**config.mk**
```make
export PLATFORM = asap7
export DESIGN_NAME = scoreboard_display_driver
export DESIGN_NICKNAME = d
export VERILOG_FILES = /design/src/rtl/scoreboard_display_driver.sv
export SDC_FILE = /design/constraint.sdc
export NUM_CORES = 1
export LEC_CHECK = 0
export ABC_AREA = 1
export BUFFER_PORTS_ARGS = -buffer_cell BUFx3_ASAP7_75t_R
export CAP_MARGIN = 20
export CELL_PAD_IN_SITES_DETAIL_PLACEMENT = 2
export CELL_PAD_IN_SITES_GLOBAL_PLACEMENT = 2
export CORE_ASPECT_RATIO = 0.75
export CORE_MARGIN = 2
export CORE_UTILIZATION = 40
export CORNER = TC
export DETAILED_ROUTE_END_ITERATION = 16
export HOLD_SLACK_MARGIN = 15.0
export PLACE_DENSITY = 0.89
export SYNTH_ARGS = -nofsm -noshare
export SYNTH_HDL_FRONTEND = slang
export SYNTH_SLANG_ARGS = --single-unit
export TNS_END_PERCENT = 20
```
**constraint.sdc**
```tcl
# times in ps, capacitances in fF
create_clock -name clk_i -period 390 [get_ports clk_i]
set_input_delay 78 -clock clk_i [delete_from_list [all_inputs] [get_ports clk_i]]
set_output_delay 78 -clock clk_i [all_outputs]
set_load 0.5 [all_outputs]
```
**src/rtl/scoreboard_display_driver.sv**
```systemverilog
// rtl/scoreboard_display_driver.sv - BCD conversion and 4-digit multiplexed 7-segment driver for two player scores
//
// Purpose:
//   Converts two binary scores (0-99, larger values shown as 99) to BCD with a
//   sequential shift-add-3 engine whenever either score changes, then scans the
//   four digits onto a time-multiplexed common display.
//
// Optional feature (macro LEADING_ZERO_BLANK_EN):
//   When defined, a tens digit of 0 is shown blank. Otherwise it shows "0".
//
// Parameters:
//   REFRESH_DIV   clock cycles each digit stays enabled (2..65535)
//
// Ports:
//   clk_i         system clock
//   rst_ni        synchronous active-low reset
//   p1_score_i    player 1 binary score
//   p2_score_i    player 2 binary score
//   seg_o         registered segment pattern {g,f,e,d,c,b,a}, active-high
//   dp_o          registered decimal point, set on the player separator digit
//   digit_en_o    registered one-hot digit enable
//   conv_busy_o   high while a conversion is in progress

module scoreboard_display_driver #(
  parameter int unsigned REFRESH_DIV = 1000
) (
  input  logic       clk_i,
  input  logic       rst_ni,
  input  logic [7:0] p1_score_i,
  input  logic [7:0] p2_score_i,
  output logic [6:0] seg_o,
  output logic       dp_o,
  output logic [3:0] digit_en_o,
  output logic       conv_busy_o
);

  localparam int unsigned SCAN_W = $clog2(REFRESH_DIV);

`ifdef LEADING_ZERO_BLANK_EN
  localparam bit BLANK_EN = 1'b1;
`else
  localparam bit BLANK_EN = 1'b0;
`endif

  typedef enum logic [1:0] {
    IDLE    = 2'd0,
    CONV_P1 = 2'd1,
    CONV_P2 = 2'd2,
    COMMIT  = 2'd3
  } state_t;

  state_t state;
  state_t state_next;

  logic [7:0] p1_clamped;
  logic [7:0] p2_clamped;
  logic [7:0] p1_shadow;
  logic [7:0] p2_shadow;
  logic [2:0] iter;
  logic [7:0] bcd_work;    // {tens, ones} of the score currently being converted
  logic [7:0] p1_bcd_hold; // player 1 result parked while player 2 converts
  logic [3:0] p1_tens;
  logic [3:0] p1_ones;
  logic [3:0] p2_tens;
  logic [3:0] p2_ones;
  logic       score_changed;
  logic       bin_bit;
  logic [3:0] ones_adj;
  logic [2:0] tens_adj;
  logic [7:0] bcd_shifted;

  logic [SCAN_W-1:0] scan_cnt;
  logic [1:0]        digit_idx;
  logic [3:0]        digit_val;
  logic              digit_blank;

  assign p1_clamped    = (p1_score_i > 8'd99) ? 8'd99 : p1_score_i;
  assign p2_clamped    = (p2_score_i > 8'd99) ? 8'd99 : p2_score_i;
  assign score_changed = (p1_clamped != p1_shadow) || (p2_clamped != p2_shadow);
  assign conv_busy_o   = (state != IDLE);

  // Binary bits are fed MSB first, selected by the iteration counter.
  assign bin_bit = (state == CONV_P2) ? p2_shadow[3'd7 - iter] : p1_shadow[3'd7 - iter];

  // Add-3 correction. The tens nibble never exceeds 9 for inputs <= 99, so its
  // top bit is always shifted out as zero and only the low three bits are kept.
  always_comb begin
    ones_adj = bcd_work[3:0];
    tens_adj = bcd_work[6:4];
    if (bcd_work[3:0] >= 4'd5) ones_adj = bcd_work[3:0] + 4'd3;
    if (bcd_work[7:4] >= 4'd5) tens_adj = bcd_work[6:4] + 3'd3;
  end

  assign bcd_shifted = {tens_adj, ones_adj, bin_bit};

  // ---------------------------------------------------------------- FSM
  always_ff @(posedge clk_i) begin
    if (!rst_ni) begin
      state <= IDLE;
    end else begin
      state <= state_next;
    end
  end

  always_comb begin
    state_next = state;
    unique case (state)
      IDLE:    if (score_changed) state_next = CONV_P1;
      CONV_P1: if (iter == 3'd7)  state_next = CONV_P2;
      CONV_P2: if (iter == 3'd7)  state_next = COMMIT;
      COMMIT:                     state_next = IDLE;
      default:                    state_next = IDLE;
    endcase
  end

  // ---------------------------------------------------------------- conversion datapath
  always_ff @(posedge clk_i) begin
    if (!rst_ni) begin
      iter        <= 3'd0;
      p1_shadow   <= 8'd0;
      p2_shadow   <= 8'd0;
      bcd_work    <= 8'd0;
      p1_bcd_hold <= 8'd0;
      p1_tens     <= 4'd0;
      p1_ones     <= 4'd0;
      p2_tens     <= 4'd0;
      p2_ones     <= 4'd0;
    end else begin
      unique case (state)
        IDLE: begin
          if (score_changed) begin
            p1_shadow <= p1_clamped;
            p2_shadow <= p2_clamped;
            bcd_work  <= 8'd0;
            iter      <= 3'd0;
          end
        end
        CONV_P1: begin
          iter <= iter + 3'd1;
          if (iter == 3'd7) begin
            p1_bcd_hold <= bcd_shifted;
            bcd_work    <= 8'd0;
          end else begin
            bcd_work <= bcd_shifted;
          end
        end
        CONV_P2: begin
          iter     <= iter + 3'd1;
          bcd_work <= bcd_shifted;
        end
        COMMIT: begin
          p1_tens <= p1_bcd_hold[7:4];
          p1_ones <= p1_bcd_hold[3:0];
          p2_tens <= bcd_work[7:4];
          p2_ones <= bcd_work[3:0];
        end
        default: ;
      endcase
    end
  end

  // ---------------------------------------------------------------- digit scanning
  always_ff @(posedge clk_i) begin
    if (!rst_ni) begin
      scan_cnt  <= '0;
      digit_idx <= 2'd0;
    end else if (scan_cnt == SCAN_W'(REFRESH_DIV - 1)) begin
      scan_cnt  <= '0;
      digit_idx <= digit_idx + 2'd1;
    end else begin
      scan_cnt <= scan_cnt + 1'b1;
    end
  end

  always_comb begin
    digit_val   = 4'd0;
    digit_blank = 1'b0;
    unique case (digit_idx)
      2'd0: digit_val = p2_ones;
      2'd1: begin
        digit_val   = p2_tens;
        digit_blank = BLANK_EN && (p2_tens == 4'd0);
      end
      2'd2: digit_val = p1_ones;
      2'd3: begin
        digit_val   = p1_tens;
        digit_blank = BLANK_EN && (p1_tens == 4'd0);
      end
      default: ;
    endcase
  end

  function automatic logic [6:0] seg_decode(input logic [3:0] val);
    unique case (val)
      4'd0:    seg_decode = 7'h3F;
      4'd1:    seg_decode = 7'h06;
      4'd2:    seg_decode = 7'h5B;
      4'd3:    seg_decode = 7'h4F;
      4'd4:    seg_decode = 7'h66;
      4'd5:    seg_decode = 7'h6D;
      4'd6:    seg_decode = 7'h7D;
      4'd7:    seg_decode = 7'h07;
      4'd8:    seg_decode = 7'h7F;
      4'd9:    seg_decode = 7'h6F;
      default: seg_decode = 7'h00;
    endcase
  endfunction

  always_ff @(posedge clk_i) begin
    if (!rst_ni) begin
      seg_o      <= 7'd0;
      dp_o       <= 1'b0;
      digit_en_o <= 4'b0000;
    end else begin
      seg_o      <= digit_blank ? 7'd0 : seg_decode(digit_val);
      dp_o       <= (digit_idx == 2'd2);
      digit_en_o <= 4'b0001 << digit_idx;
    end
  end

endmodule

```
==> impl_metrics.toml, run 1 <==
[synth]
netlist-cell-type-count = 31
ys_ff_latch = 75
syn_area_per_cell_um2 = 0.123
synth_fp_nets = 505
syn_area_um2 = 59.7
post_synth_inst_count = 487
synth_area_leader_cell = "DFFHQNx1"
yosysWarningCount = 1
synth-seq-area-share_pct = 36.7
synth_top_area_share_pct = 36.7
ys_top_cells_by_area = "DFFHQNx1 37%, INVx1 7.0%, AOI21x1 6.5%, NAND2x1 6.0%, NOR2x1 5.9%"

[clock_network]
cts_hold_buf = 0
ctsResizeCount = 0
cts_root_buf = "BUFx4"
clock_path_buffers = 2
htree_levels = 3
path_clk_slew_ps = 24
cts_tree = "done"
insertion_delay_ps = 66
cts.sinks = 75
postCtsSetupBuffers = 0
numCtsBuffers = 9

[job]
drv_cap = 0

[critical_path]
crit_arrival_ps = 386
cpPeakStageDelay_ps = 87
crit_chain = "NOR2x1 -> AND2x2 -> OR4x1 -> NOR2x1 -> INVx1 -> AO21x1 -> INVx1 -> AND3x1"
path_max_fanout = 10
cp_top_family = "simple AND/OR/NAND/NOR gates"
end_kind = "flip-flop"
cp-start-kind = "flip-flop"
path_buf_inv = 2
worstSetupPathType = "flip-flop to flip-flop"
cp_slowest_cell = "DFFHQNx1"
required_ps = 444

[cells_and_area]
drive_gt1_share_pct = 24.8
layout.nets = 530
synthToLayoutAreaGrowth_pct = 10.3
num_antenna_cells = 0
fin_area_um2 = 65.8

[floorplan]
start_util_pct = 41.4
die_h_um = 14.6
die_w_um = 18.1
rows = 38
io_pins = 31
die_area_um2 = 264
core_um2 = 144

[timing]
slew_headroom_pct = 59.6
finalMaxSlewViolations = 0
worst_pin_slew_ps = 129
hold_viol = 0
rsz0062_at_grt = "no"
clock_skew_ps = 4.00
setup-tns-final_ps = 0
period_needed_ps = 332
min_period_over_period_pct = 85.2
fin_hold_ws_ps = 54.7
setup_violations = 0
fmax_mhz = 3010

[routing]
drtIter0Drc = 80
drt_pass1_iterations = 2
vias = 3948
antenna_left = 0
routed_wl_mm = 1.20
vias_per_cell = 6.66
remaining_drc_errors = 0
avgRoutedWirePerCell_um = 2.03

[placed_design]
dp_hpwl_um = 938
place_congestion = 0.553
port_buffers = 30
placed_area_um2 = 62.9

[grt]
track_usage_pct = 5.74
overflow = 0
grt_max_degree = 43
grt_pass1_vias = 3880
grt_pass1_wl_mm = 1.95

[power_and_ir_drop]
p_total_uw = 535
ir_worst_vdd_v = 0.00240
p_per_area_nw_per_um2 = 8120
power_leakage_uw = 0.0591

[status]
status = "completed"

[min_path]
hp-class = "primary input to flip-flop"
==> area by class of cell <==
cell class / count / area (um2)
clock buffer: 14 / 2.74
clock inverter: 2 / 0.146
fill: 946 / 78.2
inverter: 96 / 4.21
multi-input combinational: 294 / 31.4
sequential: 75 / 21.9
tap: 76 / 2.22
timing repair buffer: 36 / 3.21
==> stage by stage <==
step | std cells | setup WS [ps] | utilization [%]
floorplan | 487 | 75.1 | -
global placement | 577 | 35.8 | 43.7
detailed placement | 577 | 25.8 | 43.7
CTS | 593 | 54.7 | 45.7
global route | 593 | 42.8 | 45.7
finish | 593 | 57.7 | 45.7
==> cell families after synthesis <==
family	Yosys count	synth area share, %
flip-flops	75	36.7
XOR/XNOR	12	3.25
AND/OR/NAND/NOR	144	23.4
buffers and inverters	118	10.7
AO/OA/AOI/OAI	138	26.0
==> cell usage after synthesis <==
cell	count
INVx2	1
AOI211x1	5
OA21x2	24
OAI21x1	19
BUFx2	14
XOR2x1	1
NAND2x1	41
AND3x1	22
OR4x1	2
NOR3x1	5
OA211x2	22
XOR2x2	8
BUFx12f	1
BUFx3	2
XNOR2x2	3
OA22x2	3
AO22x1	2
AO21x1	27
AOI22x1	2
BUFx4f	1
OR3x1	5
OR2x2	2
BUFx6f	4
INVx1	95
DFFHQNx1	75
NOR2x1	40
AND5x1	1
AND2x2	13
AOI21x1	33
NAND3x1	13
AOI221x1	1
==> placed cells by master (no fill, tap or decap), drive strengths merged <==
| cell type | synthesis | final |
|---|---|---|
| AOI21 | 33 | 33 |
| AO22 | 2 | 2 |
| OA22 | 3 | 3 |
| AOI221 | 1 | 1 |
| BUF | 22 | 50 |
| AOI211 | 5 | 5 |
| OR3 | 5 | 5 |
| INV | 96 | 98 |
| NOR3 | 5 | 5 |
| AND2 | 13 | 13 |
| OA211 | 22 | 22 |
| XNOR2 | 3 | 3 |
| AND3 | 22 | 22 |
| AO21 | 27 | 27 |
| XOR2 | 9 | 9 |
| AND5 | 1 | 1 |
| AOI22 | 2 | 2 |
| NAND3 | 13 | 13 |
| OAI21 | 19 | 19 |
| DFFHQN | 75 | 75 |
| NAND2 | 41 | 41 |
| OA21 | 24 | 24 |
| NOR2 | 40 | 40 |
| OR4 | 2 | 2 |
| OR2 | 2 | 2 |
==> final timing paths <==
| kind | start | endpoint | slack [ps] | cells after the start |
|---|---|---|---|---|
| setup reg to reg | digit_idx[0] | seg_o[4] | 58 | 8 |
| hold / removal | p2_score_i[0] | p2_shadow[0] | 55 | 5 |
| hold reg to reg | p1_shadow[5] | p1_shadow[5] | 59 | 1 |
| setup / recovery | digit_idx[0] | seg_o[4] | 58 | 8 |
==> power by group <==
group / internal (uW) / leakage, uW / switching (uW) / total, uW
logic: 25.0 / 0.0383 / 36.9 / 62.0
clock network: 148 / 0.00416 / 85.4 / 233
registers: 232 / 0.0166 / 7.25 / 240
==> routing by layer <==
layer	wire length, um	track usage [%]	share of wire, %	vias to the layer above
M7	0	0	0	-
M6	0	0	0	0
M5	21	1.30	1.7	0
M4	83	2.48	6.9	24
M3	537	10.5	45	141
M2	560	13.8	47	2163
M1	-	-	-	1620
==> worst min-delay path: stages <==
cell,delay [ps]
BUFx3,14
INVx1,8
NAND2x1,13
OAI21x1,14
AOI21x1,9
==> state kept, by name, indices dropped and copies added (netlist names) <==
name and cells:
p1_shadow 7, p2_shadow 7, state 2, bcd_work 8, dp_o 1, seg_o 7, digit_en_o 4, p2_ones 4
iter 3, scan_cnt 10, p1_ones 4, p1_bcd_hold 8, digit_idx 2, p2_tens 4, p1_tens 4
No activity file was read; power rests on OpenSTA's default activity.
==> run 2: changes to the inputs <==
--- a/config.mk
+++ b/config.mk
@@ -16,7 +16,7 @@
 export CORNER = TC
 export DETAILED_ROUTE_END_ITERATION = 16
 export HOLD_SLACK_MARGIN = 15.0
-export PLACE_DENSITY = 0.89
+export PLACE_DENSITY_LB_ADDON = 0.1
 export SYNTH_ARGS = -nofsm -noshare
 export SYNTH_HDL_FRONTEND = slang
 export SYNTH_SLANG_ARGS = --single-unit
==> impl_metrics.toml, run 2 (synthesis gave the netlist of run 1 again) <==
[clock_network]
numCtsBuffers = 9
clock_path_buffers = 2
htree_levels = 3
path_clk_slew_ps = 24
ctsResizeCount = 0
cts_root_buf = "BUFx4"
cts.sinks = 75
cts_tree = "done"
insertion_delay_ps = 64
postCtsSetupBuffers = 0
cts_hold_buf = 0

[timing]
clock_skew_ps = 4.00
setup_violations = 0
rsz0062_at_grt = "no"
hold_viol = 0
finalMaxSlewViolations = 0
fmax_mhz = 2920
slew_headroom_pct = 56.1
setup-tns-final_ps = 0
min_period_over_period_pct = 87.7
worst_pin_slew_ps = 141
fin_hold_ws_ps = 49.3
period_needed_ps = 342

[critical_path]
crit_arrival_ps = 394
rr_worst_depth = 8
r2r_slack_ps = 48
worstSetupPathType = "flip-flop to flip-flop"
cp-start-kind = "flip-flop"
r2r_start = "digit_idx[0]"
path_max_fanout = 10
end_kind = "flip-flop"
rr_endpoint = "seg_o[4]"
required_ps = 442

[routing]
antenna_left = 0
dr_wl_m4_um = 61
routed_wl_mm = 1.19
drtIter0Drc = 61
wl_m3_um = 474
vias = 3906
drt_pass1_iterations = 4
vias_per_cell = 6.58
remaining_drc_errors = 0
drt-m2-wl_um = 630
avgRoutedWirePerCell_um = 2.01

[grt]
track_usage_pct = 5.73
grt_max_degree = 27
grt_pass1_wl_mm = 1.96
overflow = 0
grt_pass1_vias = 3901

[floorplan]
start_util_pct = 41.4
die_area_um2 = 264
die_h_um = 14.6
rows = 38
die_w_um = 18.1
core_um2 = 144
io_pins = 31

[placed_design]
port_buffers = 30
place_congestion = 0.538
dp_hpwl_um = 949

[cells_and_area]
num_antenna_cells = 0
top_regs = "scan_cnt x10, bcd_work x8, p1_bcd_hold x8"
synthToLayoutAreaGrowth_pct = 9.63
max_flop_register = "scan_cnt"
layout.nets = 531
drive_gt1_share_pct = 24.9
final_common_cell = "INVx1"
final_cell_mix = "95 x INVx1, 75 x DFFHQNx1, 41 x NAND2x1, 40 x NOR2x1, 35 x BUFx3"
largest_register_ffs = 10

[status]
status = "completed"

[min_path]
min_path_cells = 3
hp-class = "primary input to flip-flop"
hold_end = "p2_shadow[1]"
min-delay-start = "rst_ni"

[power_and_ir_drop]
power_leakage_uw = 0.0584
ir_worst_vdd_v = 0.00294
p_per_area_nw_per_um2 = 7590

[job]
drv_cap = 0
[run 2: changes by cell type in the layout (fill, tap and decap cells not counted), sizes merged]
cell | previous run | this run
INV | 98 | 97
BUF | 50 | 52
[run 2: how the worst max path moves through the flow]
stage | from | end | slack (ps) | cells past startpoint
after floorplan | p2_score_i[7] | p1_shadow[4] | 75 | 12
after global routing | digit_idx[0] | seg_o[4] | 32 | 8
after global placement | p1_score_i[5] | p2_shadow[4] | 47 | 13
after detailed placement | p1_score_i[5] | p2_shadow[5] | 37 | 13
final | digit_idx[0] | seg_o[4] | 48 | 8
after CTS | digit_idx[0] | seg_o[4] | 45 | 8
[run 2: final cells by class]
class / instances / area (um2)
clock inverter: 1 / 0.0729
tap: 76 / 2.22
sequential: 75 / 21.9
multi-input combinational: 294 / 31.4
inverter: 96 / 4.21
clock buffer: 15 / 2.26
fill: 966 / 78.6
timing repair buffer: 37 / 3.35
[run 2: power by group]
part           switching (uW)  leakage, uW  internal (uW)
registers                7.36       0.0166            232
clock network            80.7      0.00316            114
logic                    37.0       0.0386           25.1
[run 2: per-layer routing]
layer  vias up  GRT usage (%)  share of wire (%)
M3         101           9.35                 40
M2        2157           15.4                 53
M6           0              0                  0
M5           0           1.48                2.2
M1        1622              -                  -
M7           -              0                  0
M4          26           2.01                5.1
[run 2: critical path, cell delays in order, from the launching register on]
cell,delay [ps]
DFFHQNx1,87
NOR2x1,46
AND2x2,34
OR4x1,51
NOR2x1,16
INVx1,15
AO21x1,25
INVx1,23
AND3x1,31
[run 2: per-stage QoR]
| step | total power, uW | setup slack (ps) | area [um2] | utilization (%) | cells |
|---|---|---|---|---|---|
| 2_1_floorplan | 300 | 75.1 | 59.7 | - | 487 |
| 3_3_place_gp | 311 | 46.7 | 63.1 | 43.8 | 578 |
| 3_5_place_dp | 312 | 37.3 | 63.1 | 43.8 | 578 |
| 4_1_cts | 500 | 45.0 | 65.4 | 45.4 | 594 |
| 5_1_grt | 512 | 31.6 | 65.4 | 45.4 | 594 |
| 6_report | 496 | 47.9 | 65.4 | 45.4 | 594 |
==> run 3: changes to the inputs <==
--- a/config.mk
+++ b/config.mk
@@ -5,7 +5,6 @@
 export SDC_FILE = /design/constraint.sdc
 export NUM_CORES = 1
 export LEC_CHECK = 0
-export ABC_AREA = 1
 export BUFFER_PORTS_ARGS = -buffer_cell BUFx3_ASAP7_75t_R
 export CAP_MARGIN = 20
 export CELL_PAD_IN_SITES_DETAIL_PLACEMENT = 2
==> impl_metrics.toml, run 3 <==
[timing]
finalMaxSlewViolations = 0
fmax_mhz = 2840
setup-tns-final_ps = 0
slew_headroom_pct = 43.6
worst_pin_slew_ps = 180
min_period_over_period_pct = 90.4
period_needed_ps = 352
setup_violations = 0
rsz0062_at_grt = "no"
clock_skew_ps = 4.65
fin_hold_ws_ps = 48.0
hold_viol = 0

[placed_design]
dp.cells = 561
placed_area_um2 = 61.6
place_congestion = 0.552
port_buffers = 30
dp_hpwl_um = 961

[power_and_ir_drop]
ir_worst_vdd_v = 0.00174
p_per_area_nw_per_um2 = 7340
power_leakage_uw = 0.0604

[clock_network]
ctsResizeCount = 0
numCtsBuffers = 9
cts_root_buf = "BUFx4"
cts.sinks = 75
cts_hold_buf = 0
htree_levels = 3
postCtsSetupBuffers = 0
path_clk_slew_ps = 24
cts_tree = "done"
clock_path_buffers = 2
insertion_delay_ps = 65

[routing]
remaining_drc_errors = 0
drt_pass1_iterations = 4
antenna_left = 0
vias_per_cell = 7.29
vias = 4205
drtIter0Drc = 153
routed_wl_mm = 1.29
avgRoutedWirePerCell_um = 2.24

[cells_and_area]
layout.nets = 514
layout.area.seq_um2 = 21.9
largest_register_ffs = 10
final_cells = 577
top_regs = "scan_cnt x10, bcd_work x8, p1_bcd_hold x8"
final_common_cell = "DFFHQNx1"
fin_area_um2 = 63.6
synthToLayoutAreaGrowth_pct = 9.03
final_cell_mix = "75 x DFFHQNx1, 67 x INVx1, 58 x OA211x2, 48 x NAND2x1, 38 x BUFx3"
drive_gt1_share_pct = 34.7
max_flop_register = "scan_cnt"
multi_input_area_um2 = 31.2
nFillCells = 948
num_antenna_cells = 0

[floorplan]
die_h_um = 14.5
io_pins = 31
rows = 38
die_area_um2 = 259
start_util_pct = 41.0
core_um2 = 142
die_w_um = 17.9

[synth]
synth_ff_type = "DFFHQNx1"
syn_area_um2 = 58.3
synth_fp_nets = 493
post_synth_inst_count = 475
yosys-top-cells-count = "75 x DFFHQNx1, 67 x INVx1, 58 x OA211x2"
synth_area_leader_cell = "DFFHQNx1"
syn_area_per_cell_um2 = 0.123
synth_most_common_cell = "DFFHQNx1"
netlist-cell-type-count = 29
ys_top_cells_by_area = "DFFHQNx1 38%, OA211x2 12%, NAND2x1 7.2%, AO21x1 5.1%, INVx1 5.0%"
synthArstFlopShare_pct = 0
yosysWarningCount = 1
synth_top_area_share_pct = 37.5
synth-seq-area-share_pct = 37.5
ys_ff_latch = 75

[grt]
m2_usage_pct = 15.9
track_usage_pct = 6.08
m3_usage_pct = 10.2
overflow = 0
grt_pass1_wl_mm = 2.06
grt.busiest_layer = "M2"
grt_pass1_vias = 4053
use_m4_pct = 2.53
grt_max_degree = 78

[critical_path]
cp_top_family = "simple AND/OR/NAND/NOR gates"
end_kind = "flip-flop"
crit_chain = "OR3x1 -> AND4x1 -> AND5x1 -> AND5x1 -> AND5x1 -> AO32x1 -> AO32x1"
path_buf_inv = 0
crit_top_cell = "AND5x1"
worstSetupPathType = "flip-flop to flip-flop"
cp_slowest_cell = "DFFHQNx1"
required_ps = 441
cpPeakStageDelay_ps = 81
path_max_fanout = 9
cp-start-kind = "flip-flop"
crit_arrival_ps = 403

[job]
drv_cap = 0

[min_path]
hp-class = "primary input to flip-flop"

[status]
status = "completed"
[run 3: cell types whose count changed in the layout (fill, tap and decap cells not counted), sizes merged, moves of 9 or more]
cell,before,now
OA211,22,58
OAI21,19,9
NAND3,13,1
NOR2,40,12
AOI21,33,6
OR3,5,21
OA21,24,14
OR4,2,12
AO32,0,10
AND2,13,22
INV,97,69
[run 3: path summary, 6_finish.rpt]
| path | start | endpoint | slack, ps | cells past startpoint |
|---|---|---|---|---|
| worst max-delay path | p1_shadow[5] | bcd_work[5] | 38 | 7 |
| worst min register to register | scan_cnt[2] | scan_cnt[2] | 66 | 2 |
| worst min-delay path | p2_score_i[3] | p2_shadow[3] | 48 | 3 |
| worst max register to register | p1_shadow[5] | bcd_work[5] | 38 | 7 |
[run 3: power breakdown]
part	internal, uW	switching (uW)	total, uW
registers	231	7.69	239
clock network	91.4	81.8	173
logic	28.4	26.4	54.8
[run 3: final cells by class]
type,instances,area share (%)
Multi-Input combinational cell,305,49.1
Inverter,67,4.61
Clock buffer,14,2.94
Sequential cell,75,34.4
Timing Repair Buffer,38,5.23
Clock inverter,2,0.229
Tap cell,76,3.49
[run 3: logic make-up (layout without fill, tap and decap cells)]
family | Yosys count | count (layout) | synth area share [%]
AOI/OAI and AO/OA | 133 | 133 | 24.7
xor gates and xnor gates | 15 | 15 | 4.15
DFF | 75 | 75 | 37.5
and+or+nand+nor | 157 | 157 | 24.7
buffers and inverters | 95 | 121 | 8.95
[run 3: layer usage]
layer  up-vias  part of all wire (%)  wire (um)
M2        2359                    50        643
M7           -                     0          0
M3         138                    42        541
M1        1683                     -          -
M6           0                     0          0
M5           0                   1.7         22
M4          25                   6.4         82
[run 3: worst register-to-register path, stage delays in order (launching register included)]
cell and delay [ps]:
DFFHQNx1 81, OR3x1 25, AND4x1 30, AND5x1 41
AND5x1 40, AND5x1 42, AO32x1 47, AO32x1 32
[run 3: metrics by stage]
| step | utilization [%] | setup WS (ps) | power [uW] |
|---|---|---|---|
| after floorplan | - | 34.2 | 289 |
| after global placement | 43.2 | 14.7 | 302 |
| after detailed placement | 43.2 | 10.1 | 303 |
| after CTS | 44.7 | 41.6 | 470 |
| after global routing | 44.7 | 32.7 | 481 |
| final | 44.7 | 37.6 | 467 |
